[src/rtl/intra_pkg.sv]
// Shared types, constants and z-scan helpers for the intra TU walkers.
package intra_pkg;

  typedef enum logic [1:0] {IDLE, WAIT_CFG, EMIT} state_t;

  localparam int unsigned TU_LOG2_MIN = 2;
  localparam int unsigned TU_LOG2_MAX = 5;
  localparam int unsigned CTB_UNITS   = 256;

  typedef struct packed {
    logic [3:0] x;
    logic [3:0] y;
  } tu_pos_t;

  // Even z-index bits carry x, odd bits carry y (4-sample units inside the CTB).
  function automatic tu_pos_t zscan_pos(input logic [7:0] zi);
    tu_pos_t p;
    for (int unsigned b = 0; b < 4; b++) begin
      p.x[b] = zi[2*b];
      p.y[b] = zi[2*b+1];
    end
    return p;
  endfunction

  function automatic logic [2:0] clamp_log2(input logic [2:0] v);
    if (v < 3'(TU_LOG2_MIN)) return 3'(TU_LOG2_MIN);
    if (v > 3'(TU_LOG2_MAX)) return 3'(TU_LOG2_MAX);
    return v;
  endfunction

endpackage

[src/rtl/intra_tu_walker_if.sv]
// Per-CTB configuration and TU descriptor handshakes of the intra TU walker.
interface intra_tu_walker_if;
  logic       cfg_valid;
  logic       cfg_ready;
  logic [2:0] cfg_tuSize;
  logic       tu_valid;
  logic       tu_ready;
  logic [8:0] xCtb;
  logic [8:0] yCtb;
  logic [3:0] xTb_rela;
  logic [3:0] yTb_rela;
  logic [2:0] tuSize;
  logic       tu_last_ctb;
  logic       tu_last_pic;

  modport master (
    input  cfg_valid, cfg_tuSize, tu_ready,
    output cfg_ready, tu_valid, xCtb, yCtb, xTb_rela, yTb_rela, tuSize,
           tu_last_ctb, tu_last_pic
  );

  modport slave (
    output cfg_valid, cfg_tuSize, tu_ready,
    input  cfg_ready, tu_valid, xCtb, yCtb, xTb_rela, yTb_rela, tuSize,
           tu_last_ctb, tu_last_pic
  );
endinterface

[src/rtl/intra_zscan_ctr.sv]
// Z-index counter over the 256 4x4 units of a CTB with TU-size dependent step.
module intra_zscan_ctr (
  input  logic       clk,
  input  logic       arst_n,
  input  logic       clr,
  input  logic       adv,
  input  logic [2:0] tu_log2,
  output logic [7:0] zi,
  output logic       wrap
);

  logic [7:0] step;
  logic [8:0] sum;

  always_comb begin
    step = 8'd1;
    case (tu_log2)
      3'd3:    step = 8'd4;
      3'd4:    step = 8'd16;
      3'd5:    step = 8'd64;
      default: step = 8'd1;
    endcase
  end

  assign sum  = {1'b0, zi} + {1'b0, step};
  assign wrap = sum[8];

  always_ff @(posedge clk or negedge arst_n) begin
    if (!arst_n)  zi <= '0;
    else if (clr) zi <= '0;
    else if (adv) zi <= sum[7:0];
  end

endmodule

[src/rtl/intra_tu_walker.sv]
// Walks CTBs in raster order and TUs in z-scan order, emitting TU descriptors.
// Optional INTRA_TUWALK_CLIP_EN skips TUs lying outside pic_w_min/pic_h_min.
module intra_tu_walker
  import intra_pkg::*;
#(
  parameter int unsigned PIC_CTB_W = 7
) (
  input  logic                 clk,
  input  logic                 arst_n,
  input  logic                 start,
  input  logic [PIC_CTB_W-1:0] pic_w_ctb,
  input  logic [PIC_CTB_W-1:0] pic_h_ctb,
`ifdef INTRA_TUWALK_CLIP_EN
  input  logic [10:0]          pic_w_min,
  input  logic [10:0]          pic_h_min,
`endif
  output logic                 done,
  intra_tu_walker_if.master    bus
);

  state_t               state;
  logic [PIC_CTB_W-1:0] col, row, w_last, h_last;
  logic [2:0]           tu_size;
  logic [7:0]           zi;
  logic                 zi_wrap, zi_clr, zi_adv;
  logic                 emit, emit_ok, last_ctb, last_pic, xfer;
  tu_pos_t              pos;

  assign pos  = zscan_pos(zi);
  assign emit = (state == EMIT);

`ifdef INTRA_TUWALK_CLIP_EN
  logic [11:0] w_min, h_min, abs_x, abs_y, units;

  always_comb begin
    units = 12'd1;
    case (tu_size)
      3'd3:    units = 12'd2;
      3'd4:    units = 12'd4;
      3'd5:    units = 12'd8;
      default: units = 12'd1;
    endcase
  end

  assign abs_x   = 12'({col, 4'b0000}) + 12'(pos.x);
  assign abs_y   = 12'({row, 4'b0000}) + 12'(pos.y);
  assign emit_ok = (abs_x < w_min) && (abs_y < h_min);
  // Morton order is monotone per axis, so the last kept TU is the one whose
  // right and lower neighbours both fall outside the CTB or the picture.
  assign last_ctb = ((12'(pos.x) + units >= 12'd16) || (abs_x + units >= w_min)) &&
                    ((12'(pos.y) + units >= 12'd16) || (abs_y + units >= h_min));

  always_ff @(posedge clk or negedge arst_n) begin
    if (!arst_n) begin
      w_min <= '0;
      h_min <= '0;
    end else if (state == IDLE && start) begin
      w_min <= {1'b0, pic_w_min};
      h_min <= {1'b0, pic_h_min};
    end
  end
`else
  assign emit_ok  = 1'b1;
  assign last_ctb = zi_wrap;
`endif

  assign last_pic = last_ctb && (col == w_last) && (row == h_last);
  assign xfer     = bus.tu_valid && bus.tu_ready;
  assign zi_clr   = xfer && last_ctb;
  assign zi_adv   = emit && (xfer || !emit_ok);

  intra_zscan_ctr u_zscan (
    .clk     (clk),
    .arst_n  (arst_n),
    .clr     (zi_clr),
    .adv     (zi_adv),
    .tu_log2 (tu_size),
    .zi      (zi),
    .wrap    (zi_wrap)
  );

  assign bus.cfg_ready   = (state == WAIT_CFG);
  assign bus.tu_valid    = emit && emit_ok;
  assign bus.xCtb        = 9'({col, 2'b00});
  assign bus.yCtb        = 9'({row, 2'b00});
  assign bus.xTb_rela    = pos.x;
  assign bus.yTb_rela    = pos.y;
  assign bus.tuSize      = tu_size;
  assign bus.tu_last_ctb = bus.tu_valid && last_ctb;
  assign bus.tu_last_pic = bus.tu_valid && last_pic;

  always_ff @(posedge clk or negedge arst_n) begin
    if (!arst_n) begin
      state   <= IDLE;
      col     <= '0;
      row     <= '0;
      w_last  <= '0;
      h_last  <= '0;
      tu_size <= '0;
      done    <= 1'b0;
    end else begin
      done <= 1'b0;
      case (state)
        IDLE: if (start) begin
          w_last <= (pic_w_ctb == '0) ? '0 : pic_w_ctb - 1'b1;
          h_last <= (pic_h_ctb == '0) ? '0 : pic_h_ctb - 1'b1;
          col    <= '0;
          row    <= '0;
          state  <= WAIT_CFG;
        end
        WAIT_CFG: if (bus.cfg_valid) begin
          tu_size <= clamp_log2(bus.cfg_tuSize);
          state   <= EMIT;
        end
        EMIT: if (xfer && last_ctb) begin
          if (last_pic) begin
            col   <= '0;
            row   <= '0;
            done  <= 1'b1;
            state <= IDLE;
          end else begin
            if (col == w_last) begin
              col <= '0;
              row <= row + 1'b1;
            end else begin
              col <= col + 1'b1;
            end
            state <= WAIT_CFG;
          end
        end
        default: state <= IDLE;
      endcase
    end
  end

endmodule

[src/flat_wrapper.sv]
// flat-port wrapper written by rule: the top's interface ports become plain ports
module intra_tu_walker_flat import intra_pkg::*;
#(
  parameter int unsigned PIC_CTB_W = 7
)
  (clk, arst_n, start, pic_w_ctb, pic_h_ctb, done, bus_cfg_valid, bus_cfg_tuSize, bus_tu_ready, bus_cfg_ready, bus_tu_valid, bus_xCtb, bus_yCtb, bus_xTb_rela, bus_yTb_rela, bus_tuSize, bus_tu_last_ctb, bus_tu_last_pic);
  intra_tu_walker_if bus_i ();
  input  logic clk;
  input  logic arst_n;
  input  logic start;
  input  logic [PIC_CTB_W-1:0] pic_w_ctb;
  input  logic [PIC_CTB_W-1:0] pic_h_ctb;
  output logic done;
  input wire logic [$bits(bus_i.cfg_valid)-1:0] bus_cfg_valid;
  input wire logic [$bits(bus_i.cfg_tuSize)-1:0] bus_cfg_tuSize;
  input wire logic [$bits(bus_i.tu_ready)-1:0] bus_tu_ready;
  output wire logic [$bits(bus_i.cfg_ready)-1:0] bus_cfg_ready;
  output wire logic [$bits(bus_i.tu_valid)-1:0] bus_tu_valid;
  output wire logic [$bits(bus_i.xCtb)-1:0] bus_xCtb;
  output wire logic [$bits(bus_i.yCtb)-1:0] bus_yCtb;
  output wire logic [$bits(bus_i.xTb_rela)-1:0] bus_xTb_rela;
  output wire logic [$bits(bus_i.yTb_rela)-1:0] bus_yTb_rela;
  output wire logic [$bits(bus_i.tuSize)-1:0] bus_tuSize;
  output wire logic [$bits(bus_i.tu_last_ctb)-1:0] bus_tu_last_ctb;
  output wire logic [$bits(bus_i.tu_last_pic)-1:0] bus_tu_last_pic;
  assign bus_i.cfg_valid = bus_cfg_valid;
  assign bus_i.cfg_tuSize = bus_cfg_tuSize;
  assign bus_i.tu_ready = bus_tu_ready;
  assign bus_cfg_ready = bus_i.cfg_ready;
  assign bus_tu_valid = bus_i.tu_valid;
  assign bus_xCtb = bus_i.xCtb;
  assign bus_yCtb = bus_i.yCtb;
  assign bus_xTb_rela = bus_i.xTb_rela;
  assign bus_yTb_rela = bus_i.yTb_rela;
  assign bus_tuSize = bus_i.tuSize;
  assign bus_tu_last_ctb = bus_i.tu_last_ctb;
  assign bus_tu_last_pic = bus_i.tu_last_pic;
  intra_tu_walker #(.PIC_CTB_W(PIC_CTB_W)) u_core (.clk(clk), .arst_n(arst_n), .start(start), .pic_w_ctb(pic_w_ctb), .pic_h_ctb(pic_h_ctb), .done(done), .bus(bus_i));
endmodule
[config.mk]
export PLATFORM = asap7
export DESIGN_NAME = intra_tu_walker_flat
export DESIGN_NICKNAME = d
export VERILOG_FILES = /design/src/rtl/intra_pkg.sv /design/src/rtl/intra_tu_walker_if.sv /design/src/rtl/intra_zscan_ctr.sv /design/src/rtl/intra_tu_walker.sv /design/src/flat_wrapper.sv
export SDC_FILE = /design/constraint.sdc
export NUM_CORES = 1
export LEC_CHECK = 0
export BUFFER_PORTS_ARGS = -buffer_cell BUFx2_ASAP7_75t_R
export CAP_MARGIN = 20
export CORE_UTILIZATION = 41
export CORNER = BC
export CTS_BUF_LIST = BUFx2_ASAP7_75t_R
export DETAILED_ROUTE_END_ITERATION = 8
export PLACE_DENSITY = 0.67
export REMOVE_ABC_BUFFERS = 1
export SLEW_MARGIN = 30
export SYNTH_ARGS = -nofsm -noshare
export SYNTH_HDL_FRONTEND = slang
export SYNTH_SLANG_ARGS = --single-unit
[constraint.sdc]
# times in ps, capacitances in fF
create_clock -name clk -period 540 [get_ports clk]
set_input_delay 81 -clock clk [delete_from_list [all_inputs] [get_ports clk]]
set_output_delay 81 -clock clk [all_outputs]
set_load 10 [all_outputs]
### Word-level counts from Yosys, hierarchy flattened

Cells that the tools add are included.

* reduce and logical (&&, ||, !) cells: 17
* mux-type cells: 33
* add/sub/neg operators: 5
* equal/unequal tests: 11
* $lt $le $gt $ge: 2

Operators with widths (number)
* $mux W7: 9
* $pmux W7 S2: 2
* $pmux W7 S3: 1
* $mux W8: 2
* $add A7 B1 Y7 const B: 2
* $eq A7 B7 Y1: 2
* $logic_not A7 Y1: 2
* $sub A7 B1 Y7 const B: 2
* $mux W3: 4
* $mux W1: 11
* $add A8 B8 Y9: 1
* $logic_and A1 B1 Y1: 7
* $eq A3 B3 Y1 const B: 2
* $mux W2: 3
* $ne A2 B2 Y1 const B: 3
* $pmux W2 S3: 1
* $reduce_and A3 Y1: 2
* $reduce_and A2 Y1: 2
* $reduce_and A4 Y1: 1
* $reduce_bool A2 Y1: 2
* $eq A3 B2 Y1 const B: 1
* $gt A3 B3 Y1 const B: 1
* $lt A3 B2 Y1 const B: 1
* $ne A3 B3 Y1 const B: 1
* other kinds (3): 3

* output and inout port bits: 34
* bits of input ports: 22
* flip-flop bits (word level): 42
* word-level logic and storage cells: 76

### Longest topological paths before layout

Gate-level depths: netlist of run 1.

* depth after elaboration: 9
* mapped depth: 9
* depth with buffers taken out: 8

### Cells and area by module

A second synthesis of run 1 with hierarchy kept.

* cells, all modules: 301
* area, all modules: 40.620 sq um

By module, submodules not included
* intra_tu_walker: sequential area each 12.889 sq um, cells each 232, area each 31.595 sq um, instances 1
* intra_zscan_ctr: sequential area each 3.033 sq um, cells each 69, area each 9.025 sq um, instances 1

### Least setup slack after synthesis of run 1

Ideal clock, no wire load.

* path type: register to output
* from: register u_core.u_zscan.zi[0]
* to: output bus_tu_last_pic
* arrival time: 220.7 ps
* slack: 238.3 ps
* path buffers: 0
* required time: 459.0 ps
* stages on the path, launching flop included: 7
* path through: DFFASRHQNx1 > INVx1 > OA211x2 > OAI21x1 > OA31x2 > OR2x2 > NOR2x1

* cells in the longest elaborated chain, start to end: 4

Ends and longest elaborated chain
* start, declared: RTL line intra_zscan_ctr.sv:8 `output logic [7:0] zi,`
* start signal, assigned: RTL line intra_zscan_ctr.sv:31 `else if (adv) zi <= sum[7:0];`
* $add A8 B8 Y9: RTL line intra_zscan_ctr.sv:25 `assign sum = {1'b0, zi} + {1'b0, step};`
* $logic_and A1 B1 Y1 (2 in a row): RTL line intra_tu_walker.sv:67 `assign last_pic = last_ctb && (col == w_last) && (row == h_last);`
* $logic_and A1 B1 Y1: RTL line intra_tu_walker.sv:90 `assign bus.tu_last_pic = bus.tu_valid && last_pic;`
* end, declared: RTL line flat_wrapper.sv:25 `output wire logic [$bits(bus_i.tu_last_pic)-1:0] bus_tu_last_pic;`

Every way passes these cells.

### Final worst setup path of run 1

* from: register u_core.col[3]
* to: output bus_tu_last_pic

* cells in the longest elaborated chain, start to end: 4

Ends and longest elaborated chain
* start, declared: RTL line intra_tu_walker.sv:22 `logic [PIC_CTB_W-1:0] col, row, w_last, h_last;`
* start signal, assigned: RTL line intra_tu_walker.sv:126 `col <= col + 1'b1;`
* $eq A7 B7 Y1: RTL line intra_tu_walker.sv:67
* $logic_and A1 B1 Y1 (2 in a row): RTL line intra_tu_walker.sv:67
* $logic_and A1 B1 Y1: RTL line intra_tu_walker.sv:90

Every way passes these cells.

==> flow_summary.toml, run 1 <==
[setup_path]
worst_path_most_repeated_cell = "OR4x1"
cp_cell_sequence = "XOR2x1 -> OR4x1 -> OR4x1 -> OR5x1 -> OR2x2 -> NOR2x1 -> BUFx2"
cp_slowest_cell = "DFFASRHQNx1"
cpPeakStageDelay_ps = 61
critPathArrivalTime_ps = 267
cp-end-kind = "primary output"
cp_data_required_time_ps = 459
crit_type = "reg2out"
start_kind = "flip-flop"
cp_max_fo = 5

[placement]
portBuffers = 51
post-dp-hpwl_microns = 573.1
place.gp.congestion = 0.5493

[routing]
wl_m4_microns = 55
viasPerCell = 6.228
drt-wirelength-per-cell_microns = 1.597
dr.first_iter.drc_count = 96
m2_length_microns = 273
drc = 0
dr.pass1.iters = 3
vias = 2815
ant_nets = 0
wl_m3_microns = 356
drt-total-wl_microns = 722

[flow_run]
cap_violations = 0

[floorplan]
die_h_microns = 11.81
std_cell_rows = 36
fp.dieW_microns = 11.81
core_area_sq_um = 95.00
initial_utilization_pct = 41.51
die-area_sq_um = 139.4
io_pins = 56

[power_and_ir_drop]
vdd_ir_drop_max_uv = 5303
p_per_area_mw_per_mm2 = 13490
p_leak_nw = 23.79

[timing]
fin_crit_sh_pct = 64.50
setup_viol = 0
drv_slew = 0
finClkSkew_ps = 5.441
slew-limit-headroom_pct = 51.01
tightest_slew_ps = 156.8
fin_tns_setup_ps = 0
timing.final.crit_period_ps = 348.3
rsz0062_at_grt = "false"
hold_viol = 0
max_clock_freq_mhz = 2871

[synth]
ys_ff_latch = 42
postSynthAreaPerCell_sq_um = 0.1365
synth-compound-area-share_pct = 19.00
synthCells = 289
synth.distinct_cells = 38
synth_xor_area_share_pct = 8.983
yosysSeqAreaShare_pct = 40.37
ys_warn_count = 1
syn_area_sq_um = 39.44
yosys.area_share.simple_pct = 22.44
synth_comb_area_leader = "simple AND/OR/NAND/NOR gates"
synth_fa_ha_area_share_pct = 1.368

[layout]
antennaDiodeCount = 0
drive_gt1_share_pct = 35.26
syn_to_final_growth_pct = 18.52
final_nets = 403
final_core_util_pct = 49.20

[clock_network]
htree_num_levels = 2
cts_setup_buffers = 0
insertion_delay_ps = 41
cts_hold_buf = 0
cts_tree = "built"
cts_max_path_buffers = 2
root_buffer = "BUFx2"
clk_pin_slew_ps = 26
numCtsBuffers = 5
clock_sinks = 42
post_cts_resized = 0

[grt]
grt_pass1_vias = 2697
grt.total_usage_pct = 6.559
grt_overflow = 0
grt_pass1_wl_microns = 1194
grt_max_degree = 43

[outcome]
status = "finished clean"

[hold_path]
hold_class = "reg2reg"
==> area by class of cell <==
cell class / instances / area, sq um
Tap cell: 72 / 2.100
Sequential cell: 42 / 15.92
Fill cell: 541 / 48.26
Clock buffer: 7 / 0.5103
Tie cell: 46 / 2.012
Multi-Input combinational cell: 190 / 20.43
Timing Repair Buffer: 51 / 3.718
Clock inverter: 1 / 0.07290
Inverter: 43 / 1.983
==> routing by layer <==
metal,track usage [%],part of all wire (%)
M2,14.02,38
M5,2.139,5.0
M6,0,0
M4,2.239,7.6
M7,0,0
M3,13.64,49
==> report_power, final <==
group	total [mW]	internal, mW	leakage (nW)	switching [mW]
Combinational	0.365	0.155	18.7	0.209
Sequential	0.210	0.162	4.77	0.0486
Clock	0.0555	0.0183	0.353	0.0372
Total	0.630	0.335	23.8	0.295
==> metrics by stage <==
stage               setup slack (ps)  cell area, sq um  power [mW]  hold WS, ps  instances
floorplan                      237.4             40.34      0.5215        40.45        321
global placement               239.3             46.16      0.5782        42.30        444
detailed placement             238.3             46.16      0.5799        42.32        444
CTS                            190.4             46.74      0.6342        42.72        452
global route                   181.7             46.74      0.6533        44.49        452
finish                         191.7             46.74      0.6305        42.20        452
==> cells in the final DEF, fill, tap and decap left out <==
cell type	netlist	final
AND2x2	11	11
AND3x1	14	14
AND4x1	2	2
AND5x1	1	1
AO21x1	20	20
AO21x2	1	1
AO22x1	2	2
AO32x1	3	3
AOI21x1	8	8
BUFx2	8	58
DFFASRHQNx1	42	42
FAx1	2	2
INVx1	38	38
INVx2	3	3
INVx3	2	3
MAJx2	1	1
NAND2x1	16	16
NAND3x1	1	1
NOR2x1	11	11
NOR3x1	2	2
OA211x2	12	12
OA21x2	12	12
OA31x2	1	1
OAI21x1	7	7
OAI22x1	3	3
OR2x2	10	10
OR3x1	19	19
OR4x1	6	6
OR4x2	1	1
OR5x1	2	2
TIEHIx1	1	42
TIELOx1	1	4
XNOR2x2	8	8
XOR2x1	1	1
XOR2x2	13	13
==> synthesized netlist by cell type (all sizes together) <==
library cell  instances  share of area [%]
OR3                  19                4.2
OR2                  10                2.2
NOR3                  2               0.81
XNOR2                 8                3.3
OA211                12                3.5
TIEHI                 1               0.11
FA                    2                1.0
OA21                 12                3.1
OR4                   7                1.8
NOR2                 11                2.4
NAND2                16                3.5
AO21                 21                4.7
DFFASRHQN            42                 40
AO32                  3               0.89
XOR2                 14                5.7
BUF                  12                2.6
AO22                  2               0.67
AOI21                 8                2.4
OAI21                 7                2.1
INV                  43                5.0
TIELO                 1               0.11
OA31                  1               0.55
AND3                 14                3.1
OR5                   2               0.59
AND5                  1               0.30
AND2                 11                2.4
OAI22                 3                1.1
AND4                  2               0.52
NAND3                 1               0.41
MAJ                   1               0.33
==> logic make-up after synthesis <==
kind of cell / count (synthesis)
fa+ha+maj: 3
other cells: 2
compound gates: 69
buf+inv: 55
xor+xnor: 22
simple gates: 96
flops: 42
==> critical path: cells and delay by family (launching register included) <==
kind | cells | cell delay [ps]
flip-flops | 1 | 61
buffers and inverters | 1 | 27
AND/OR/NAND/NOR | 5 | 116
XOR/XNOR | 1 | 23
==> path summary, 6_finish.rpt <==
check                                  from              endpoint  slack (ps)  cells after the start
setup / recovery              u_core.col[3]       bus_tu_last_pic         192                      7
hold / removal             u_core.h_last[5]      u_core.h_last[5]          42                      1
setup reg to reg            u_core.state[1]         u_core.row[1]         276                      8
hold reg to reg            u_core.h_last[5]      u_core.h_last[5]          42                      1
max in group asynchronous            arst_n         u_core.row[0]         450                      1
min in group asynchronous            arst_n  u_core.u_zscan.zi[0]          61                      1
==> state kept, by name (all words and copies together) (netlist names) <==
| name | count |
|---|---|
| u_core.row | 7 |
| u_core.done | 1 |
| u_core.bus.tuSize | 3 |
| u_core.w_last | 7 |
| u_core.state | 2 |
| u_core.u_zscan.zi | 8 |
| u_core.h_last | 7 |
| u_core.col | 7 |
Power figures use the tool's default switching activity.
==> inputs of run 2 (changes only) <==
- PLACE_DENSITY: 0.67 -> 0.69
- clock period: 540 -> 310 ps (I/O delays scaled with it)
==> run 2 against run 1 <==
  * Worst setup slack got worse by 180 ps
  * Global-route usage increased by 0.34 points
  * First-iteration DRC count unchanged
  * Power increased by 76%
  * Clock power increased by 67%
  * Critical path depth unchanged
  * Sequential share of layout area decreased by 0.40 points
  * Highest routed layer unchanged
==> flow_summary.toml, run 2 (same netlist as run 1, synthesis figures left out) <==
[outcome]
status = "finished clean"

[setup_path]
cp_cell_sequence = "XOR2x1 -> OR4x1 -> OR4x1 -> OR5x1 -> OR2x2 -> NOR2x1 -> BUFx3"
cp-end-kind = "primary output"
worst_path_most_repeated_cell = "OR4x1"
cp_data_required_time_ps = 264
critPathArrivalTime_ps = 256
rrSetupSlack_ps = 67
crit_family = "simple AND/OR/NAND/NOR gates"
crit_type = "reg2out"
cp_num_buf_inv = 1
start_kind = "flip-flop"
cp_slowest_cell = "DFFASRHQNx1"
cp_max_fo = 4
cpPeakStageDelay_ps = 51

[timing]
setup_viol = 0
hold_viol = 0
rsz0062_at_grt = "false"
fin_tns_setup_ps = 0
slew-limit-headroom_pct = 48.05
drv_slew = 0
fin_crit_sh_pct = 97.62
timing.final.crit_period_ps = 302.6
tightest_slew_ps = 166.2
finClkSkew_ps = 4.323
max_clock_freq_mhz = 3304

[clock_network]
numCtsBuffers = 5
htree_num_levels = 2
cts_tree = "built"
cts_max_path_buffers = 2
clk_pin_slew_ps = 27
root_buffer = "BUFx2"
insertion_delay_ps = 40
cts_hold_buf = 0
clock_sinks = 42

[layout]
largest_register_ffs = 8
final_cell_mix = "57 x BUFx2, 42 x DFFASRHQNx1, 42 x TIEHIx1"
final_cells = 458
drive_gt1_share_pct = 36.27
layout_commonest_cell = "BUFx2"
final_nets = 410
largest-register = "u_core.u_zscan.zi"
antennaDiodeCount = 0
final_core_util_pct = 49.79
syn_to_final_growth_pct = 19.93

[power_and_ir_drop]
pwr-share-comb_pct = 59.2
p_sw_mw = 0.5160
sw_frac_of_total_pct = 46.48
intPower_mw = 0.5943
vdd_ir_drop_max_uv = 10150
p_per_area_mw_per_mm2 = 23480
p_leak_nw = 24.47
p_seq_share_pct = 32.4
pwr-share-clk_pct = 8.4

[grt]
grt_pass1_wl_microns = 1246
grt_overflow = 0
grt_pass1_vias = 2759
grt.total_usage_pct = 6.897
grt_max_degree = 43

[flow_run]
cap_violations = 0

[routing]
dr.first_iter.drc_count = 96
drt-wirelength-per-cell_microns = 1.638
dr.pass1.iters = 2
drc = 0
vias = 2884
ant_nets = 0
drt-total-wl_microns = 750
viasPerCell = 6.297

[hold_path]
hold_class = "in2async"

[floorplan]
fp.dieW_microns = 11.81
die_h_microns = 11.81
initial_utilization_pct = 41.51
die-area_sq_um = 139.4
std_cell_rows = 36
io_pins = 56
core_area_sq_um = 95.00

[placement]
dp.cells = 446
post-dp-hpwl_microns = 583.7
place.gp.congestion = 0.5634
portBuffers = 51
-- run 2: layout make-up --
class	instances	area, sq um
clock buffers	7	0.5103
fillers	526	47.71
inverters	43	1.983
multi-input cells	190	20.43
flip-flops and latches	42	15.92
well taps	72	2.100
tie cells	46	2.012
repair buffers	58	4.345
-- run 2: what timing repair did --
action | 4_1_cts | 5_1_grt
gates cloned | 0 | 0
endpoints found under the setup margin | 1 | 1
pin swaps | 0 | 0
resized for setup | 0 | 1
setup buffers | 2 | 3
-- run 2: worst paths after layout --
path / from / to / cells after the start
worst max-delay path: u_core.w_last[3] / bus_tu_last_pic / 7
worst min-delay path: arst_n / u_core.u_zscan.zi[1] / 1
worst max register to register: u_core.bus.tuSize[1] / u_core.row[4] / 7
worst min register to register: u_core.h_last[5] / u_core.h_last[5] / 1
max in group asynchronous: arst_n / u_core.bus.tuSize[0] / 1
min in group clk: pic_h_ctb[6] / u_core.h_last[6] / 3
-- run 2: per-stage QoR --
stage | cell area (sq um) | power [mW] | setup WS [ps] | hold slack [ps]
floorplan | 40.34 | 0.9084 | 41.90 | 29.60
global placement | 46.34 | 1.008 | 43.09 | 42.34
detailed placement | 46.34 | 1.012 | 38.98 | 42.72
CTS | 47.02 | 1.105 | 0.2266 | 26.46
global route | 47.30 | 1.151 | 0.4566 | 25.71
finish | 47.30 | 1.110 | 7.363 | 17.36
-- run 2: power by group through the flow --
stage	Sequential, mW	Clock [mW]	Combinational (mW)
2_1_floorplan	0.361	0	0.547
3_3_place_gp	0.371	0	0.637
3_5_place_dp	0.373	0	0.639
4_1_cts	0.364	0.0955	0.646
5_1_grt	0.367	0.100	0.685
6_report	0.360	0.0928	0.658
-- run 2: routing by layer --
layer | routed length [microns] | global-route usage (%) | vias to the layer above
M4 | 70 | 2.384 | 38
M2 | 280 | 14.83 | 1570
M1 | - | - | 1107
M6 | 0 | 0 | 0
M3 | 362 | 14.02 | 169
M5 | 38 | 2.560 | 0
M7 | 0 | 0 | -
==> inputs of run 3 (changes only) <==
- BUFFER_PORTS_ARGS: -buffer_cell BUFx2_ASAP7_75t_R -> -buffer_cell BUFx3_ASAP7_75t_R
- CELL_PAD_IN_SITES_DETAIL_PLACEMENT: unset -> 1
- CELL_PAD_IN_SITES_GLOBAL_PLACEMENT: unset -> 2
- CORE_UTILIZATION: 41 -> 34
- PLACE_DENSITY: 0.69 -> 0.83
- REMOVE_ABC_BUFFERS: 1 -> unset
==> run 3 against run 2 <==
  * Wire length is 5.2% higher
  * Critical path depth stayed put
  * Worst setup slack better by 1.0 ps
  * Largest power group unchanged
  * Design area is 3.0% higher
  * Utilization is 6.5 points lower
  * Fmax is 0.35% higher
  * Critical endpoint unchanged
  * Largest cell class unchanged
==> flow_summary.toml, run 3 (same netlist as run 1, synthesis figures left out) <==
[outcome]
status = "finished clean"

[routing]
drt-total-wl_microns = 789
highest_layer = "M5"
m2_length_microns = 335
vias = 2816
ant_nets = 0
drt-wirelength-per-cell_microns = 1.682
dr.first_iter.drc_count = 103
drc = 0
wl_m3_microns = 370
dr.pass1.iters = 4
viasPerCell = 6.004
wl_m4_microns = 44

[floorplan]
die-area_sq_um = 163.1
io_pins = 56
die_h_microns = 12.77
std_cell_rows = 39
initial_utilization_pct = 35.03
core_area_sq_um = 112.6
fp.dieW_microns = 12.77

[layout]
drive_gt1_share_pct = 37.08
final_cell_mix = "61 x BUFx3, 42 x DFFASRHQNx1, 42 x TIEHIx1"
largest_register_ffs = 8
fillers = 748
final_nets = 414
final_core_util_pct = 43.25
syn_to_final_growth_pct = 23.47
layout_commonest_cell = "BUFx3"
antennaDiodeCount = 0
largest-register = "u_core.u_zscan.zi"

[timing]
drv_slew = 0
finClkSkew_ps = 4.854
whs_ps = 13.07
tightest_slew_ps = 92.57
setup_viol = 0
timing.final.crit_period_ps = 301.6
fin_crit_sh_pct = 97.29
max_clock_freq_mhz = 3316
setup_ws_ps = 8.407
hold_viol = 0
slew-limit-headroom_pct = 71.07

[setup_path]
cp_data_required_time_ps = 264
cp-end-kind = "primary output"
start_kind = "flip-flop"
crit_type = "reg2out"
critPathArrivalTime_ps = 255
cp_max_fo = 4

[clock_network]
cts_tree = "built"
htree_num_levels = 2
insertion_delay_ps = 43
root_buffer = "BUFx2"
clock_sinks = 42
clk_pin_slew_ps = 30
numCtsBuffers = 5
cts_max_path_buffers = 2

[placement]
portBuffers = 51
dp_slack_ps = 42.46
place.gp.congestion = 0.5245
post-dp-hpwl_microns = 627.4

[grt]
grt_overflow = 0
grt_pass1_wl_microns = 1312
grt.total_usage_pct = 6.134
grt_pass1_vias = 2714
grt_max_degree = 43

[hold_path]
hold_class = "in2async"

[power_and_ir_drop]
p_per_area_mw_per_mm2 = 23500
vdd_ir_drop_max_uv = 10120
p_leak_nw = 26.40
power_mw = 1.144

[flow_run]
cap_violations = 0
-- run 3: final cells by class --
type | instances | area (sq um) | area share [%]
clock buffer | 6 | 0.4374 | 0.8982
clock inverter | 2 | 0.1604 | 0.3293
inverter | 43 | 1.983 | 4.072
multi-input combinational | 190 | 20.43 | 41.95
sequential | 42 | 15.92 | 32.69
tap | 78 | 2.274 | 4.671
tie | 46 | 2.012 | 4.132
timing repair buffer | 62 | 5.482 | 11.26
-- run 3: layer usage --
metal / up-vias / GRT usage (%)
M1: 1117 / -
M2: 1554 / 14.39
M3: 105 / 11.65
M4: 40 / 1.700
M5: 0 / 2.458
M6: 0 / 0
M7: - / 0
-- run 3: final timing paths --
path | from | endpoint | slack, ps | depth (start not counted)
max in group asynchronous | arst_n | u_core.u_zscan.zi[7] | 275 | 1
setup reg to reg | u_core.bus.tuSize[1] | u_core.row[4] | 68 | 7
hold / removal | arst_n | u_core.w_last[1] | 13 | 1
setup / recovery | u_core.col[3] | bus_tu_last_pic | 8 | 7
min in group clk | bus_cfg_valid | u_core.state[1] | 24 | 3
hold reg to reg | u_core.h_last[5] | u_core.h_last[5] | 43 | 1
-- run 3: worst max-delay path, stage by stage, from the launching register on --
cell and delay, ps:
DFFASRHQNx1 52, XOR2x1 22, OR4x1 27, OR4x1 26, OR5x1 32, OR2x2 22
NOR2x1 11, BUFx6f 18
-- run 3: power breakdown --
group	total (mW)	switching [mW]	leakage, nW	internal (mW)
logic	0.682	0.377	21.3	0.305
clock network	0.103	0.0729	0.375	0.0302
registers	0.359	0.0782	4.77	0.281
-- run 3: what timing repair did --
item                                    CTS  global route
endpoints found under the setup margin    1             1
setup buffers                             2             7
resized for setup                         0             2
pin swaps                                 0             3
hold buffers                              0             0
-- run 3: stage by stage --
step	std cells	area, sq um	TNS [ps]
5_1_grt	469	48.70	-1.340
3_5_place_dp	452	47.25	0
6_report	469	48.70	0
2_1_floorplan	333	41.36	0
4_1_cts	462	48.03	0
3_3_place_gp	452	47.25	0
